[src/rtl/io_interrupt_bridge_pkg.sv]
// Shared types for the I/O interrupt bridge: interrupt FSM encoding and Status bit positions.
package io_interrupt_bridge_pkg;

    typedef enum logic [1:0] {
        ST_IDLE  = 2'd0,
        ST_PULSE = 2'd1,
        ST_WAIT  = 2'd2
    } int_state_e;

    localparam int STATUS_W       = 4;
    localparam int STAT_EMPTY     = 0;
    localparam int STAT_FULL      = 1;
    localparam int STAT_UNDERFLOW = 2;
    localparam int STAT_OVERFLOW  = 3;

endpackage

[src/rtl/io_interrupt_bridge_if.sv]
// Signal bundle between the bridge (slave) and its environment: external source/sink plus processor.
interface io_interrupt_bridge_if
    import io_interrupt_bridge_pkg::*;
#(
    parameter int DATA_W = 16
);
    // Handshakes: a word moves on a rising clk edge where valid && ready are both 1;
    // valid is held with stable data until accepted, and ready may change freely.
    logic [DATA_W-1:0]   ext_in_data;
    logic                ext_in_valid;
    logic                ext_in_ready;
    logic                ext_irq;
    logic [DATA_W-1:0]   cpu_in;
    logic                cpu_in_rd;
    logic [DATA_W-1:0]   cpu_out;
    logic                cpu_out_wr;
    logic                cpu_int;
    logic                cpu_rti;
    logic [DATA_W-1:0]   ext_out_data;
    logic                ext_out_valid;
    logic                ext_out_ready;
    logic [STATUS_W-1:0] status;

    modport master (
        output ext_in_data, ext_in_valid, ext_irq, cpu_in_rd, cpu_out, cpu_out_wr, cpu_rti,
               ext_out_ready,
        input  ext_in_ready, cpu_in, cpu_int, ext_out_data, ext_out_valid, status
    );

    modport slave (
        input  ext_in_data, ext_in_valid, ext_irq, cpu_in_rd, cpu_out, cpu_out_wr, cpu_rti,
               ext_out_ready,
        output ext_in_ready, cpu_in, cpu_int, ext_out_data, ext_out_valid, status
    );
endinterface

[src/rtl/io_interrupt_bridge_sync_fifo.sv]
// First-word fall-through FIFO; extra pointer MSB distinguishes full from empty.
module io_interrupt_bridge_sync_fifo #(
    parameter int DATA_W = 16,
    parameter int DEPTH  = 4
) (
    input  logic                     clk,
    input  logic                     rst,
    input  logic                     push,
    input  logic                     pop,
    input  logic [DATA_W-1:0]        wdata,
    output logic                     full,
    output logic                     empty,
    output logic [$clog2(DEPTH):0]   count,
    output logic [DATA_W-1:0]        head
);
    localparam int AW = $clog2(DEPTH);

    logic [DATA_W-1:0] mem [DEPTH];
    logic [AW:0]       wr_ptr;
    logic [AW:0]       rd_ptr;
    logic              push_en;
    logic              pop_en;

    assign empty   = (wr_ptr == rd_ptr);
    assign full    = (wr_ptr[AW] != rd_ptr[AW]) && (wr_ptr[AW-1:0] == rd_ptr[AW-1:0]);
    assign count   = wr_ptr - rd_ptr;
    assign push_en = push & ~full;
    assign pop_en  = pop & ~empty;
    assign head    = empty ? '0 : mem[rd_ptr[AW-1:0]];

    always_ff @(posedge clk) begin
        if (!rst) begin
            wr_ptr <= '0;
            rd_ptr <= '0;
        end else begin
            if (push_en) wr_ptr <= wr_ptr + 1'b1;
            if (pop_en)  rd_ptr <= rd_ptr + 1'b1;
        end
    end

    // Storage needs no reset: head is forced to zero while empty.
    always_ff @(posedge clk) begin
        if (push_en) mem[wr_ptr[AW-1:0]] <= wdata;
    end
endmodule

[src/rtl/io_interrupt_bridge.sv]
// Bridge between external I/O and the processor: input FIFO, output register, interrupt generator.
module io_interrupt_bridge
    import io_interrupt_bridge_pkg::*;
#(
    parameter int DATA_W     = 16,
    parameter int FIFO_DEPTH = 4,
    parameter int INT_PULSE  = 2,
    parameter int INT_THRESH = 1
) (
    input  logic                          clk,
    input  logic                          rst,
    io_interrupt_bridge_if.slave          bus,
    output int_state_e                    dbg_state,
    output logic [$clog2(FIFO_DEPTH):0]   dbg_count
);
    localparam int AW = $clog2(FIFO_DEPTH);
    localparam int PW = (INT_PULSE > 1) ? $clog2(INT_PULSE) : 1;

    logic              full;
    logic              empty;
    logic [AW:0]       count;
    logic [DATA_W-1:0] head;
    logic              underflow;
    logic              overflow;
    logic              irq_q;
    logic              irq_rise;
    logic              thresh_q;
    logic              pend;
    logic [PW-1:0]     pulse_cnt;
    int_state_e        state;
    logic [STATUS_W-1:0] status_w;

    io_interrupt_bridge_sync_fifo #(.DATA_W(DATA_W), .DEPTH(FIFO_DEPTH)) u_fifo (
        .clk   (clk),
        .rst   (rst),
        .push  (bus.ext_in_valid),
        .pop   (bus.cpu_in_rd),
        .wdata (bus.ext_in_data),
        .full  (full),
        .empty (empty),
        .count (count),
        .head  (head)
    );

    assign bus.ext_in_ready = ~full;
    assign bus.cpu_in       = head;
    assign irq_rise         = bus.ext_irq & ~irq_q;
    assign dbg_state        = state;
    assign dbg_count        = count;

    always_comb begin
        status_w                 = '0;
        status_w[STAT_EMPTY]     = empty;
        status_w[STAT_FULL]      = full;
        status_w[STAT_UNDERFLOW] = underflow;
        status_w[STAT_OVERFLOW]  = overflow;
    end
    assign bus.status = status_w;

    // A new write while the sink is stalling replaces the pending word and flags the loss.
    always_ff @(posedge clk) begin
        if (!rst) begin
            bus.ext_out_data  <= '0;
            bus.ext_out_valid <= 1'b0;
            overflow          <= 1'b0;
            underflow         <= 1'b0;
        end else begin
            if (bus.cpu_in_rd && empty) underflow <= 1'b1;
            if (bus.cpu_out_wr) begin
                bus.ext_out_data  <= bus.cpu_out;
                bus.ext_out_valid <= 1'b1;
                if (bus.ext_out_valid && !bus.ext_out_ready) overflow <= 1'b1;
            end else if (bus.ext_out_valid && bus.ext_out_ready) begin
                bus.ext_out_valid <= 1'b0;
            end
        end
    end

    // Occupancy is registered once before the FSM sees it, giving push-to-Int latency of two edges.
    always_ff @(posedge clk) begin
        if (!rst) begin
            irq_q     <= 1'b0;
            thresh_q  <= 1'b0;
            state     <= ST_IDLE;
            bus.cpu_int <= 1'b0;
            pulse_cnt <= '0;
            pend      <= 1'b0;
        end else begin
            irq_q    <= bus.ext_irq;
            thresh_q <= (count >= (AW+1)'(INT_THRESH));
            case (state)
                ST_IDLE: begin
                    if (thresh_q || irq_rise || pend) begin
                        state       <= ST_PULSE;
                        bus.cpu_int <= 1'b1;
                        pulse_cnt   <= PW'(INT_PULSE - 1);
                        pend        <= 1'b0;
                    end
                end
                ST_PULSE: begin
                    if (irq_rise) pend <= 1'b1;
                    if (pulse_cnt == '0) begin
                        state       <= ST_WAIT;
                        bus.cpu_int <= 1'b0;
                    end else begin
                        pulse_cnt <= pulse_cnt - 1'b1;
                    end
                end
                ST_WAIT: begin
                    if (irq_rise) pend <= 1'b1;
                    if (bus.cpu_rti) state <= ST_IDLE;
                end
                default: begin
                    state       <= ST_IDLE;
                    bus.cpu_int <= 1'b0;
                end
            endcase
        end
    end
endmodule

[src/flat_wrapper.sv]
// flat-port wrapper written by rule: the top's interface ports become plain ports
module io_interrupt_bridge_flat import io_interrupt_bridge_pkg::*;
#(
    parameter int DATA_W     = 16,
    parameter int FIFO_DEPTH = 4,
    parameter int INT_PULSE  = 2,
    parameter int INT_THRESH = 1
)
  (clk, rst, dbg_state, dbg_count, bus_ext_in_data, bus_ext_in_valid, bus_ext_irq, bus_cpu_in_rd, bus_cpu_out, bus_cpu_out_wr, bus_cpu_rti, bus_ext_out_ready, bus_ext_in_ready, bus_cpu_in, bus_cpu_int, bus_ext_out_data, bus_ext_out_valid, bus_status);
  io_interrupt_bridge_if #(.DATA_W(DATA_W)) bus_i ();
  input  logic clk;
  input  logic rst;
  output int_state_e dbg_state;
  output logic [$clog2(FIFO_DEPTH):0] dbg_count;
  input wire logic [$bits(bus_i.ext_in_data)-1:0] bus_ext_in_data;
  input wire logic [$bits(bus_i.ext_in_valid)-1:0] bus_ext_in_valid;
  input wire logic [$bits(bus_i.ext_irq)-1:0] bus_ext_irq;
  input wire logic [$bits(bus_i.cpu_in_rd)-1:0] bus_cpu_in_rd;
  input wire logic [$bits(bus_i.cpu_out)-1:0] bus_cpu_out;
  input wire logic [$bits(bus_i.cpu_out_wr)-1:0] bus_cpu_out_wr;
  input wire logic [$bits(bus_i.cpu_rti)-1:0] bus_cpu_rti;
  input wire logic [$bits(bus_i.ext_out_ready)-1:0] bus_ext_out_ready;
  output wire logic [$bits(bus_i.ext_in_ready)-1:0] bus_ext_in_ready;
  output wire logic [$bits(bus_i.cpu_in)-1:0] bus_cpu_in;
  output wire logic [$bits(bus_i.cpu_int)-1:0] bus_cpu_int;
  output wire logic [$bits(bus_i.ext_out_data)-1:0] bus_ext_out_data;
  output wire logic [$bits(bus_i.ext_out_valid)-1:0] bus_ext_out_valid;
  output wire logic [$bits(bus_i.status)-1:0] bus_status;
  assign bus_i.ext_in_data = bus_ext_in_data;
  assign bus_i.ext_in_valid = bus_ext_in_valid;
  assign bus_i.ext_irq = bus_ext_irq;
  assign bus_i.cpu_in_rd = bus_cpu_in_rd;
  assign bus_i.cpu_out = bus_cpu_out;
  assign bus_i.cpu_out_wr = bus_cpu_out_wr;
  assign bus_i.cpu_rti = bus_cpu_rti;
  assign bus_i.ext_out_ready = bus_ext_out_ready;
  assign bus_ext_in_ready = bus_i.ext_in_ready;
  assign bus_cpu_in = bus_i.cpu_in;
  assign bus_cpu_int = bus_i.cpu_int;
  assign bus_ext_out_data = bus_i.ext_out_data;
  assign bus_ext_out_valid = bus_i.ext_out_valid;
  assign bus_status = bus_i.status;
  io_interrupt_bridge #(.DATA_W(DATA_W), .FIFO_DEPTH(FIFO_DEPTH), .INT_PULSE(INT_PULSE), .INT_THRESH(INT_THRESH)) u_core (.clk(clk), .rst(rst), .bus(bus_i), .dbg_state(dbg_state), .dbg_count(dbg_count));
endmodule
[config.mk]
export PLATFORM = ihp-sg13g2
export DESIGN_NAME = io_interrupt_bridge_flat
export DESIGN_NICKNAME = d
export VERILOG_FILES = /design/src/rtl/io_interrupt_bridge_pkg.sv /design/src/rtl/io_interrupt_bridge_if.sv /design/src/rtl/io_interrupt_bridge_sync_fifo.sv /design/src/rtl/io_interrupt_bridge.sv /design/src/flat_wrapper.sv
export SDC_FILE = /design/constraint.sdc
export NUM_CORES = 1
export LEC_CHECK = 0
export BUFFER_PORTS_ARGS = -buffer_cell sg13g2_buf_2
export CAP_MARGIN = 20
export CORE_MARGIN = 25
export CORE_UTILIZATION = 52
export CTS_BUF_LIST = sg13g2_buf_4 sg13g2_buf_8
export DETAILED_ROUTE_END_ITERATION = 7
export PLACE_DENSITY = 0.78
export REMOVE_ABC_BUFFERS = 1
export SLEW_MARGIN = 20
export SYNTH_ARGS = -nofsm -noshare
export SYNTH_HDL_FRONTEND = slang
export SYNTH_SLANG_ARGS = --single-unit
[constraint.sdc]
create_clock -name clk -period 1.3 [get_ports clk]
set_input_delay 0.195 -clock clk [delete_from_list [all_inputs] [get_ports clk]]
set_output_delay 0.195 -clock clk [all_outputs]
set_load 0.005 [all_outputs]
==> load_flow_metrics.sql, run 1 <==
INSERT INTO impl_metrics (metric_group, metric, value, unit) VALUES
('run_status', 'status', 'complete, but fails checks', ''),
('run_status', 'violations', 'max-fanout violations, negative setup slack', ''),
('sta', 'final-setup-viol-count', '18', ''),
('finish', 'drive_gt1_share', '25.34', '%'),
('sta', 'drv_slew', '0', ''),
('detailed_routing', 'initialDrtViolationCount', '111', ''),
('floorplan', 'dieWidth', '175.6', 'um'),
('finish', 'synthToLayoutAreaGrowth', '28.22', '%'),
('grt', 'grt-busiest-layer', 'Metal2', ''),
('setup_path', 'timing.setup.critical_path_class', 'reg -> out', ''),
('finish', 'fillCellCount', '665', ''),
('detailed_routing', 'drt-vias-per-instance', '5.259', ''),
('logic_synthesis', 'netlist_instances', '344', ''),
('setup_path', 'crit_path_frequent_cell', 'sg13g2_buf_2', ''),
('power', 'worst_ir_drop_vdd', '10.46', 'mV'),
('power', 'power_density', '757.0', 'mW/mm^2'),
('floorplan', 'floorplan.io_pins', '84', ''),
('sta', 'min_period', '1327', 'ps'),
('grt', 'grt_start_max_net_pins', '17', ''),
('logic_synthesis', 'yosysUniqueCellTypes', '28', ''),
('finish', 'layout.area.seq', '0.004812', 'mm^2'),
('floorplan', 'dieArea', '0.03082', 'mm^2'),
('grt', 'global_route.usage.metal4', '0', '%'),
('setup_path', 'crit_path_end', 'bus_cpu_in[0]', ''),
('setup_path', 'critical_path.startpoint_type', 'flop', ''),
('setup_path', 'timing.critical_path.from', 'u_core.u_fifo.rd_ptr[0]', ''),
('logic_synthesis', 'netlist_top_cells_area', 'sg13g2_dfrbpq_1 59%, sg13g2_mux2_1 14%, sg13g2_mux4_1 7.4%', ''),
('finish', 'mostFrequentLayoutCells', '98 x sg13g2_tiehi, 95 x sg13g2_buf_2, 92 x sg13g2_dfrbpq_1, 61 x sg13g2_mux2_1, 26 x sg13g2_buf_8', ''),
('worst_hold_path', 'timing.hold.worst.class', 'in -> reg', ''),
('logic_synthesis', 'synth_ff_type', 'sg13g2_dfrbpq_1', ''),
('floorplan', 'tap_cells', '0', ''),
('logic_synthesis', 'synth_largest_area_cell', 'sg13g2_dfrbpq_1', ''),
('grt', 'groute.layer.metal3.usage', '9.708', '%'),
('grt', 'grt_first_pass_wirelength', '22880', 'um'),
('detailed_routing', 'overall_routed_net_length', '15400', 'um'),
('setup_path', 'critical-path-max-stage-delay', '190', 'ps'),
('finish', 'num-nets-final', '616', ''),
('sta', 'finalWorstSetupSlack', '-27.26', 'ps'),
('finish', 'mostFrequentLayoutCell', 'sg13g2_tiehi', ''),
('sta', 'finalClockSkew', '9.872', 'ps'),
('sta', 'max_fanout_violation_count', '1', ''),
('cts', 'clkLatencyLatePin', '340', 'ps'),
('floorplan', 'design.core.area', '0.01510', 'mm^2'),
('detailed_routing', 'ant_nets', '0', ''),
('logic_synthesis', 'number_of_warning_messages_in_the_yosys_log', '1', ''),
('logic_synthesis', 'syn-mean-instance-area', '23.83', 'um^2'),
('place', 'placed_area', '0.009633', 'mm^2'),
('cts', 'ctsRootBufferMaster', 'sg13g2_buf_4', ''),
('setup_path', 'arrival', '1130', 'ps'),
('cts', 'cts_tree', 'done', ''),
('setup_path', 'r2r-end', 'u_core.u_fifo.mem[3][15]', ''),
('detailed_routing', 'first_pass_iters', '4', ''),
('finish', 'num_antenna_cells', '0', ''),
('finish', 'finish.cell_count_without_fillers', '588', ''),
('grt', 'first_global_vias', '3253', ''),
('power', 'p_leak', '362.9', 'nW'),
('power', 'p_total', '7.957', 'mW'),
('cts', 'cts-htree-levels', '4', ''),
('job', 'drv_cap', '0', ''),
('grt', 'overall_track_demand_over_capacity_in_global_routing', '6.612', '%'),
('sta', 'fin_tns_setup', '-267.1', 'ps'),
('cts', 'cts_buffer_depth', '2', ''),
('sta', 'achievable-frequency', '753.4', 'MHz'),
('setup_path', 'required_time_of_the_critical_path', '1110', 'ps'),
('detailed_routing', 'num_vias', '3092', ''),
('grt', 'overflow', '0', ''),
('sta', 'rsz0062_at_grt', 'yes', ''),
('setup_path', 'slack_of_the_worst_reg_to_reg_path', '30', 'ps'),
('sta', 'worstMarginPinSlew', '205.4', 'ps'),
('logic_synthesis', 'synth.cell_area', '0.008197', 'mm^2'),
('sta', 'timing.final.crit_share', '102.1', '%');
[power by group]
group	internal, mW	switching, mW	total, mW
registers	4.82	0.214	5.04
logic	0.766	0.434	1.20
clock network	0.962	0.755	1.72
[stage by stage]
step / hold slack [ps] / worst slack (ps)
after floorplan: 265.8 / -368.6
after global placement: 272.9 / 81.53
after detailed placement: 280.3 / 40.41
after CTS: 3.141 / -36.78
after global routing: 1.876 / -124.2
final: 24.21 / -27.26
[worst max-delay path: cells and delay by family, from the launching register on]
family / cells / cell delay, ps
flops: 1 / 190
xor+xnor: 1 / 110
simple gates: 2 / 200
buf+inv: 3 / 290
[sequential cells by signal, indices dropped and copies added, names as in the netlist, named ones only]
signal / count
u_core.pulse_cnt: 1
u_core.overflow: 1
u_core.u_fifo.mem: 64
u_core.thresh_q: 1
u_core.dbg_state: 2
u_core.u_fifo.wr_ptr: 3
u_core.irq_q: 1
u_core.bus.ext_out_valid: 1
u_core.bus.ext_out_data: 16
u_core.pend: 1
u_core.underflow: 1
u_core.u_fifo.rd_ptr: 3
u_core.bus.cpu_int: 1
[final cells by class]
class	instances	area share (%)
Inverter	10	0.6214
Sequential cell	98	45.78
Multi-Input combinational cell	211	28.76
Timing Repair Buffer	140	13.62
Tie cell	98	6.767
Clock buffer	17	3.729
Clock inverter	14	0.7250
[metal layers]
metal	wire length (um)	up-vias
Metal1	-	1662
Metal2	8954	1383
Metal3	6123	47
Metal4	322	0
Metal5	0	-
[kinds of logic after synthesis]
kind of cell	after synthesis	synth area share, %
XOR/XNOR	6	1.062
flip-flops	98	58.57
other	1	0.08853
AND/OR/NAND/NOR	89	9.540
AO/OA/AOI/OAI	32	3.586
buffers and inverters	34	4.515
multiplexers	84	22.64
[synth_stat cells, drive strengths merged, types with 2 or more instances]
cell and number:
nor2 11, xnor2 5, a21oi 25, mux4 16, inv 10, mux2 68
o21ai 6, nand4 2, and2 21, nand2 21, nor2b 4, buf 24
nand3 5, nand2b 17, dfrbpq 98, nor3 5
[timing repair]
item	CTS	global route
resized for setup	20	20
setup endpoints to repair	20	81
hold endpoints to repair	0	4
setup buffers	9	11
hold buffers	0	4
pin swaps	3	4
[worst min-delay path by stage]
stage / cells after the start / from / to / slack [ps]
4_1_cts: 2 / bus_ext_irq / u_core.irq_q / 3
3_5_place_dp: 2 / u_core.overflow / u_core.overflow / 280
6_report: 3 / bus_cpu_out[12] / u_core.bus.ext_out_data[12] / 20
3_3_place_gp: 2 / u_core.underflow / u_core.underflow / 270
5_1_grt: 3 / bus_cpu_out[4] / u_core.bus.ext_out_data[4] / 2
2_1_floorplan: 2 / u_core.pend / u_core.pend / 270
No activity file was read; power rests on OpenSTA's default activity.
==> run 2, diff against run 1 <==
--- a/config.mk
+++ b/config.mk
@@ -8,12 +8,13 @@
 export BUFFER_PORTS_ARGS = -buffer_cell sg13g2_buf_2
 export CAP_MARGIN = 20
 export CORE_MARGIN = 25
-export CORE_UTILIZATION = 52
-export CTS_BUF_LIST = sg13g2_buf_4 sg13g2_buf_8
+export CORE_UTILIZATION = 45
+export CTS_BUF_LIST = sg13g2_buf_4 sg13g2_buf_8 sg13g2_buf_16
 export DETAILED_ROUTE_END_ITERATION = 7
-export PLACE_DENSITY = 0.78
+export PLACE_DENSITY = 0.68
 export REMOVE_ABC_BUFFERS = 1
 export SLEW_MARGIN = 20
 export SYNTH_ARGS = -nofsm -noshare
 export SYNTH_HDL_FRONTEND = slang
 export SYNTH_SLANG_ARGS = --single-unit
+export TNS_END_PERCENT = 20
==> run 2 against run 1 <==
The flow still finishes with violations (max-fanout violations, negative setup slack). Clock power grew 65%. Wire length grew 1.4%. Fmax is 12% lower. Core utilization is 5.3 points lower. Via count increased by 2.5%. Critical path depth unchanged. Critical endpoint is now bus_cpu_in[3]. Largest cell class unchanged. Global-route usage fell by 0.18 points. Clock skew decreased by 6.8 ps.
==> load_flow_metrics.sql, run 2 (synthesis gave the netlist of run 1 again) <==
INSERT INTO impl_metrics (metric_group, metric, value, unit) VALUES
('sta', 'rsz0062_at_grt', 'yes', ''),
('detailed_routing', 'first_pass_iters', '6', ''),
('detailed_routing', 'drt-vias-per-instance', '5.136', ''),
('place', 'dp_hpwl', '11410', 'um'),
('sta', 'fin_tns_setup', '-3875', 'ps'),
('power', 'p_total', '9.090', 'mW'),
('power', 'power_density', '795.0', 'mW/mm^2'),
('sta', 'whs', '79.51', 'ps'),
('run_status', 'status', 'complete, but fails checks', ''),
('grt', 'overflow', '0', ''),
('finish', 'num_antenna_cells', '0', ''),
('cts', 'cts.sink_count', '98', ''),
('sta', 'drv_slew', '0', ''),
('run_status', 'violations', 'max-fanout violations, negative setup slack', ''),
('detailed_routing', 'ant_nets', '0', ''),
('cts', 'numCtsBuffers', '17', ''),
('setup_path', 'worstPathCellList', 'buf_8 > xnor2_1 > nand3_1 > buf_2 > and2_1 > buf_2', ''),
('sta', 'max_fanout_violation_count', '1', ''),
('job', 'drv_cap', '0', ''),
('detailed_routing', 'detailroute.wirelength.metal4', '178', 'um'),
('finish', 'largest_reg_flops', '64', ''),
('sta', 'finalClockSkew', '3.114', 'ps'),
('setup_path', 'family_with_the_most_delay_on_the_worst_path', 'buffers and inverters', ''),
('place', 'numPortBuffers', '83', ''),
('setup_path', 'timing.setup.critical_path_class', 'reg -> out', ''),
('setup_path', 'critical-path-max-stage-delay', '200', 'ps'),
('sta', 'achievable-frequency', '664.5', 'MHz'),
('worst_hold_path', 'hold_path.startpoint', 'bus_cpu_out_wr', ''),
('setup_path', 'crit_path_frequent_cell', 'sg13g2_buf_2', ''),
('power', 'p_leak', '491.5', 'nW'),
('setup_path', 'critical_path.max_fanout', '6', ''),
('floorplan', 'fp.dieH', '185.0', 'um'),
('setup_path', 'critPathBufInv', '3', ''),
('floorplan', 'floorplan.rows', '35', ''),
('setup_path', 'required_time_of_the_critical_path', '1110', 'ps'),
('grt', 'overall_track_demand_over_capacity_in_global_routing', '6.429', '%'),
('place', 'post_place_setup_slack', '40.44', 'ps'),
('worst_hold_path', 'timing.hold.worst.class', 'in -> reg', ''),
('cts', 'clk_transition_reported_paths', '40', 'ps'),
('setup_path', 'worstReg2RegStart', 'u_core.u_fifo.rd_ptr[1]', ''),
('grt', 'first_global_vias', '3534', ''),
('floorplan', 'dieArea', '0.03421', 'mm^2'),
('floorplan', 'floorplan.io_pins', '84', ''),
('detailed_routing', 'initialDrtViolationCount', '148', ''),
('detailed_routing', 'detail_route.wl_per_cell', '25.30', 'um'),
('cts', 'cts-htree-levels', '4', ''),
('sta', 'finalWorstSetupSlack', '-204.8', 'ps'),
('sta', 'relSlewSlack', '86.59', '%'),
('floorplan', 'dieWidth', '185.0', 'um'),
('power', 'worst_ir_drop_vdd', '23.26', 'mV'),
('place', 'place_congestion', '0.5172', ''),
('finish', 'drive_gt1_share', '23.50', '%'),
('cts', 'cts_buffer_depth', '2', ''),
('floorplan', 'initial_utilization', '46.10', '%'),
('finish', 'mostFrequentLayoutCell', 'sg13g2_tiehi', ''),
('detailed_routing', 'wire_length_the_detailed_router_placed_on_metal2', '9128', 'um'),
('setup_path', 'critical_path.startpoint_type', 'flop', ''),
('cts', 'clkLatencyLatePin', '460', 'ps'),
('cts', 'ctsRootBufferMaster', 'sg13g2_buf_4', ''),
('grt', 'antenna_found_initial', '0', ''),
('sta', 'worstMarginPinSlew', '336.2', 'ps'),
('setup_path', 'arrival', '1310', 'ps'),
('finish', 'synthToLayoutAreaGrowth', '39.49', '%'),
('detailed_routing', 'post-route-drc-count', '0', ''),
('sta', 'min_period', '1505', 'ps'),
('finish', 'finish.utilization', '64.31', '%'),
('setup_path', 'timing.critical_path.from', 'u_core.u_fifo.rd_ptr[1]', ''),
('detailed_routing', 'route.metal3.wl', '6304', 'um'),
('cts', 'cts_tree', 'done', ''),
('grt', 'grt_first_pass_wirelength', '24210', 'um'),
('floorplan', 'tap_cells', '0', ''),
('setup_path', 'endpoint_kind', 'primary output', ''),
('sta', 'final-setup-viol-count', '36', ''),
('finish', 'num-nets-final', '645', ''),
('sta', 'timing.final.hold_violations', '0', ''),
('detailed_routing', 'num_vias', '3169', ''),
('sta', 'timing.final.crit_share', '115.8', '%'),
('detailed_routing', 'overall_routed_net_length', '15610', 'um'),
('grt', 'grt_start_max_net_pins', '17', ''),
('setup_path', 'cpMaxStageDelayCell', 'sg13g2_dfrbpq_2', ''),
('floorplan', 'design.core.area', '0.01778', 'mm^2'),
('finish', 'mostFrequentLayoutCells', '98 x sg13g2_tiehi, 91 x sg13g2_dfrbpq_1, 89 x sg13g2_buf_2, 61 x sg13g2_mux2_1, 42 x sg13g2_dlygate4sd3_1', '');
==> run 2: report_power, final <==
part | switching [mW] | total, mW | internal, mW
sequential | 0.211 | 5.04 | 4.82
clock | 0.914 | 2.83 | 1.92
combinational | 0.439 | 1.22 | 0.785
total | 1.56 | 9.09 | 7.52
==> run 2: cell type report <==
class                      count  area [um^2]
fill                         848         6347
clock inverter                14        76.20
tie                           98        711.2
inverter                      10        61.69
sequential                    98         4814
multi-input combinational    211         3034
clock buffer                  17        740.3
timing repair buffer         169         1998
==> run 2: path summary, 6_finish.rpt <==
| check | endpoint | cells after the start | slack, ps |
|---|---|---|---|
| setup / recovery | bus_cpu_in[3] | 6 | -200 |
| hold / removal | u_core.bus.ext_out_data[1] | 4 | 80 |
| setup reg to reg | u_core.u_fifo.wr_ptr[2] | 7 | -40 |
| hold reg to reg | u_core.underflow | 2 | 290 |
==> run 2: routing by layer <==
metal / GRT usage, % / share of wire [%] / up-vias
Metal1: - / - / 1727
Metal2: 17.14 / 58 / 1401
Metal3: 9.450 / 40 / 41
Metal4: 0 / 1.1 / 0
Metal5: 0 / 0 / -
==> run 2: repair_timing <==
item | CTS | global route
hold buffers | 42 | 0
endpoints found under the setup margin | 21 | 65
endpoints found under the hold margin | 91 | 0
pin swaps | 7 | 7
setup buffers | 9 | 1
gates cloned | 0 | 0
gates resized for setup | 27 | 8
==> run 2: stage by stage <==
step                      instances  area, um^2
after floorplan                 417        8588
after global placement          534        9653
after detailed placement        534        9653
after CTS                       616       11390
after global routing            617       11430
final                           617       11430
==> run 2: worst reg2reg max path, stage delays in order (launching register included) <==
cell and delay [ps]:
sg13g2_dfrbpq_2 200, sg13g2_buf_1 80, sg13g2_xor2_1 170, sg13g2_nor3_2 80, sg13g2_buf_2 100, sg13g2_nor3_2 250
sg13g2_buf_8 170, sg13g2_mux2_2 180
==> run 3, diff against run 2 <==
--- a/config.mk
+++ b/config.mk
@@ -13,6 +13,7 @@
 export DETAILED_ROUTE_END_ITERATION = 7
 export PLACE_DENSITY = 0.68
 export REMOVE_ABC_BUFFERS = 1
+export SETUP_SLACK_MARGIN = 0.1
 export SLEW_MARGIN = 20
 export SYNTH_ARGS = -nofsm -noshare
 export SYNTH_HDL_FRONTEND = slang
==> run 3 against run 2 <==
Global-route usage about the same. Sequential share of layout area shrank 0.24 points. The flow still finishes with violations (max-fanout violations, negative setup slack). Cell area is 0.57% higher. Clock power hardly changed. Wire length up 0.85%. Core utilization up 0.37 points. Power is essentially flat. Cell count rose by 0.16%. Critical endpoint unchanged.
==> load_flow_metrics.sql, run 3 (synthesis gave the netlist of run 1 again) <==
INSERT INTO impl_metrics (metric_group, metric, value, unit) VALUES
('finish', 'largest_reg_flops', '64', ''),
('floorplan', 'floorplan.rows', '35', ''),
('place', 'placed_area', '0.009653', 'mm^2'),
('detailed_routing', 'wire_length_the_detailed_router_placed_on_metal2', '9101', 'um'),
('cts', 'cts-htree-levels', '4', ''),
('sta', 'timing.final.hold_violations', '0', ''),
('setup_path', 'required_time_of_the_critical_path', '1110', 'ps'),
('finish', 'mostFrequentLayoutCell', 'sg13g2_tiehi', ''),
('detailed_routing', 'ant_nets', '0', ''),
('sta', 'max_fanout_violation_count', '1', ''),
('power', 'power_switching_share', '17.20', '%'),
('worst_hold_path', 'timing.hold.worst.class', 'in -> reg', ''),
('cts', 'numCtsBuffers', '17', ''),
('floorplan', 'design.core.area', '0.01778', 'mm^2'),
('run_status', 'violations', 'max-fanout violations, negative setup slack', ''),
('place', 'place_congestion', '0.5172', ''),
('grt', 'first_global_vias', '3536', ''),
('power', 'worst_ir_drop_vdd', '22.76', 'mV'),
('detailed_routing', 'route.metal3.wl', '6343', 'um'),
('grt', 'grt_first_pass_wirelength', '24240', 'um'),
('finish', 'final_area', '0.01150', 'mm^2'),
('cts', 'cts_tree', 'done', ''),
('setup_path', 'worstReg2RegStart', 'u_core.u_fifo.rd_ptr[1]', ''),
('setup_path', 'arrival', '1310', 'ps'),
('run_status', 'status', 'complete, but fails checks', ''),
('place', 'dp_cell_count', '534', ''),
('power', 'p_clk_share', '31.0', '%'),
('sta', 'relSlewSlack', '86.71', '%'),
('floorplan', 'initial_utilization', '46.10', '%'),
('detailed_routing', 'first_pass_iters', '4', ''),
('power', 'combinationalPowerShare', '13.6', '%'),
('sta', 'timing.final.crit_share', '115.5', '%'),
('grt', 'antenna_found_initial', '0', ''),
('sta', 'achievable-frequency', '666.2', 'MHz'),
('grt', 'overall_track_demand_over_capacity_in_global_routing', '6.438', '%'),
('grt', 'overflow', '0', ''),
('sta', 'finalClockSkew', '3.524', 'ps'),
('power', 'p_switching', '1.565', 'mW'),
('detailed_routing', 'post-route-drc-count', '0', ''),
('finish', 'mostFrequentLayoutCells', '98 x sg13g2_tiehi, 91 x sg13g2_dfrbpq_1, 90 x sg13g2_buf_2, 61 x sg13g2_mux2_1, 42 x sg13g2_dlygate4sd3_1', ''),
('setup_path', 'critical_path.max_fanout', '6', ''),
('cts', 'ctsRootBufferMaster', 'sg13g2_buf_4', ''),
('cts', 'cts.sink_count', '98', ''),
('job', 'drv_cap', '0', ''),
('setup_path', 'r2r-end', 'u_core.u_fifo.wr_ptr[2]', ''),
('cts', 'cts_buffer_depth', '2', ''),
('sta', 'finalWorstSetupSlack', '-201.1', 'ps'),
('setup_path', 'endpoint_kind', 'primary output', ''),
('place', 'dp_hpwl', '11410', 'um'),
('detailed_routing', 'overall_routed_net_length', '15750', 'um'),
('sta', 'final-setup-viol-count', '36', ''),
('setup_path', 'worst-r2r-cell-count', '7', ''),
('grt', 'grt_start_max_net_pins', '17', ''),
('sta', 'whs', '78.74', 'ps'),
('setup_path', 'timing.critical_path.from', 'u_core.u_fifo.rd_ptr[1]', ''),
('power', 'intPower', '7.532', 'mW'),
('detailed_routing', 'detail_route.wl_per_cell', '25.48', 'um'),
('detailed_routing', 'drt-vias-per-instance', '5.167', ''),
('setup_path', 'crit_path_end', 'bus_cpu_in[3]', ''),
('floorplan', 'tap_cells', '0', ''),
('sta', 'worstMarginPinSlew', '333.2', 'ps'),
('finish', 'synthToLayoutAreaGrowth', '40.28', '%'),
('setup_path', 'slack_of_the_worst_reg_to_reg_path', '-40', 'ps'),
('setup_path', 'critical_path.startpoint_type', 'flop', ''),
('sta', 'rsz0062_at_grt', 'yes', ''),
('setup_path', 'timing.setup.critical_path_class', 'reg -> out', ''),
('detailed_routing', 'detailroute.wirelength.metal4', '282', 'um'),
('floorplan', 'floorplan.io_pins', '84', ''),
('cts', 'clkLatencyLatePin', '460', 'ps'),
('finish', 'num-nets-final', '646', ''),
('place', 'numPortBuffers', '83', ''),
('floorplan', 'dieWidth', '185.0', 'um'),
('finish', 'drive_gt1_share', '24.27', '%'),
('finish', 'finish.cell_count_without_fillers', '618', ''),
('detailed_routing', 'num_vias', '3193', ''),
('power', 'p_leak', '489.0', 'nW'),
('power', 'power_density', '791.1', 'mW/mm^2'),
('sta', 'drv_slew', '0', ''),
('floorplan', 'dieArea', '0.03421', 'mm^2'),
('sta', 'min_period', '1501', 'ps'),
('power', 'seqPwrFrac', '55.4', '%'),
('cts', 'clk_transition_reported_paths', '40', 'ps'),
('finish', 'num_antenna_cells', '0', ''),
('detailed_routing', 'initialDrtViolationCount', '155', ''),
('floorplan', 'fp.dieH', '185.0', 'um');
## run 3: power groups by stage
stage | clock, mW | sequential, mW | combinational, mW
finish | 2.82 | 5.04 | 1.24
global placement | 0 | 5.07 | 1.05
floorplan | 0 | 5.02 | 0.689
detailed placement | 0 | 5.08 | 1.07
global route | 2.99 | 5.09 | 1.35
CTS | 2.88 | 5.04 | 1.23
## run 3: per-stage QoR
stage	setup TNS [ps]	setup slack [ps]	total power, mW	utilization, %
final	-3719	-201.1	9.098	64.67
after detailed placement	0	40.44	6.153	54.29
after global placement	0	54.02	6.116	54.29
after CTS	-3785	-204.6	9.149	64.21
after global routing	-7253	-286.1	9.427	64.67
after floorplan	-9581	-368.6	5.711	-
## run 3: layout make-up
class	instances	area, um^2
Fill cell	846	6281
Clock inverter	14	76.20
Timing Repair Buffer	170	2063
Multi-Input combinational cell	211	3034
Sequential cell	98	4814
Tie cell	98	711.2
Inverter	10	61.69
Clock buffer	17	740.3
## run 3: worst min-delay path by stage
| stage | from | to | slack [ps] | cells past startpoint |
|---|---|---|---|---|
| 2_1_floorplan | u_core.pend | u_core.pend | 270 | 2 |
| 3_3_place_gp | u_core.underflow | u_core.underflow | 270 | 2 |
| 3_5_place_dp | u_core.underflow | u_core.underflow | 280 | 2 |
| 4_1_cts | bus_cpu_out_wr | u_core.bus.ext_out_data[1] | 50 | 4 |
| 5_1_grt | bus_cpu_out_wr | u_core.bus.ext_out_data[5] | 80 | 4 |
| 6_report | bus_cpu_out_wr | u_core.bus.ext_out_data[1] | 80 | 4 |
## run 3: what timing repair did
item	CTS	global route
endpoints found under the hold margin	91	0
hold buffers	42	0
resized for setup	32	14
setup endpoints to repair	78	91
pin swaps	9	8
setup buffers	9	2
## run 3: routing by layer
metal,share of wire [%],vias up,GRT usage [%]
Metal5,0.11,-,0
Metal2,58,1415,17.13
Metal3,40,49,9.491
Metal4,1.8,2,0
Metal1,-,1727,-
## run 3: critical path, cell delays in order, from the launching register on
cell	delay, ps
sg13g2_dfrbpq_2	200
sg13g2_buf_8	80
sg13g2_xnor2_1	80
sg13g2_nand3_1	150
sg13g2_buf_2	160
sg13g2_and2_1	100
sg13g2_buf_2	90
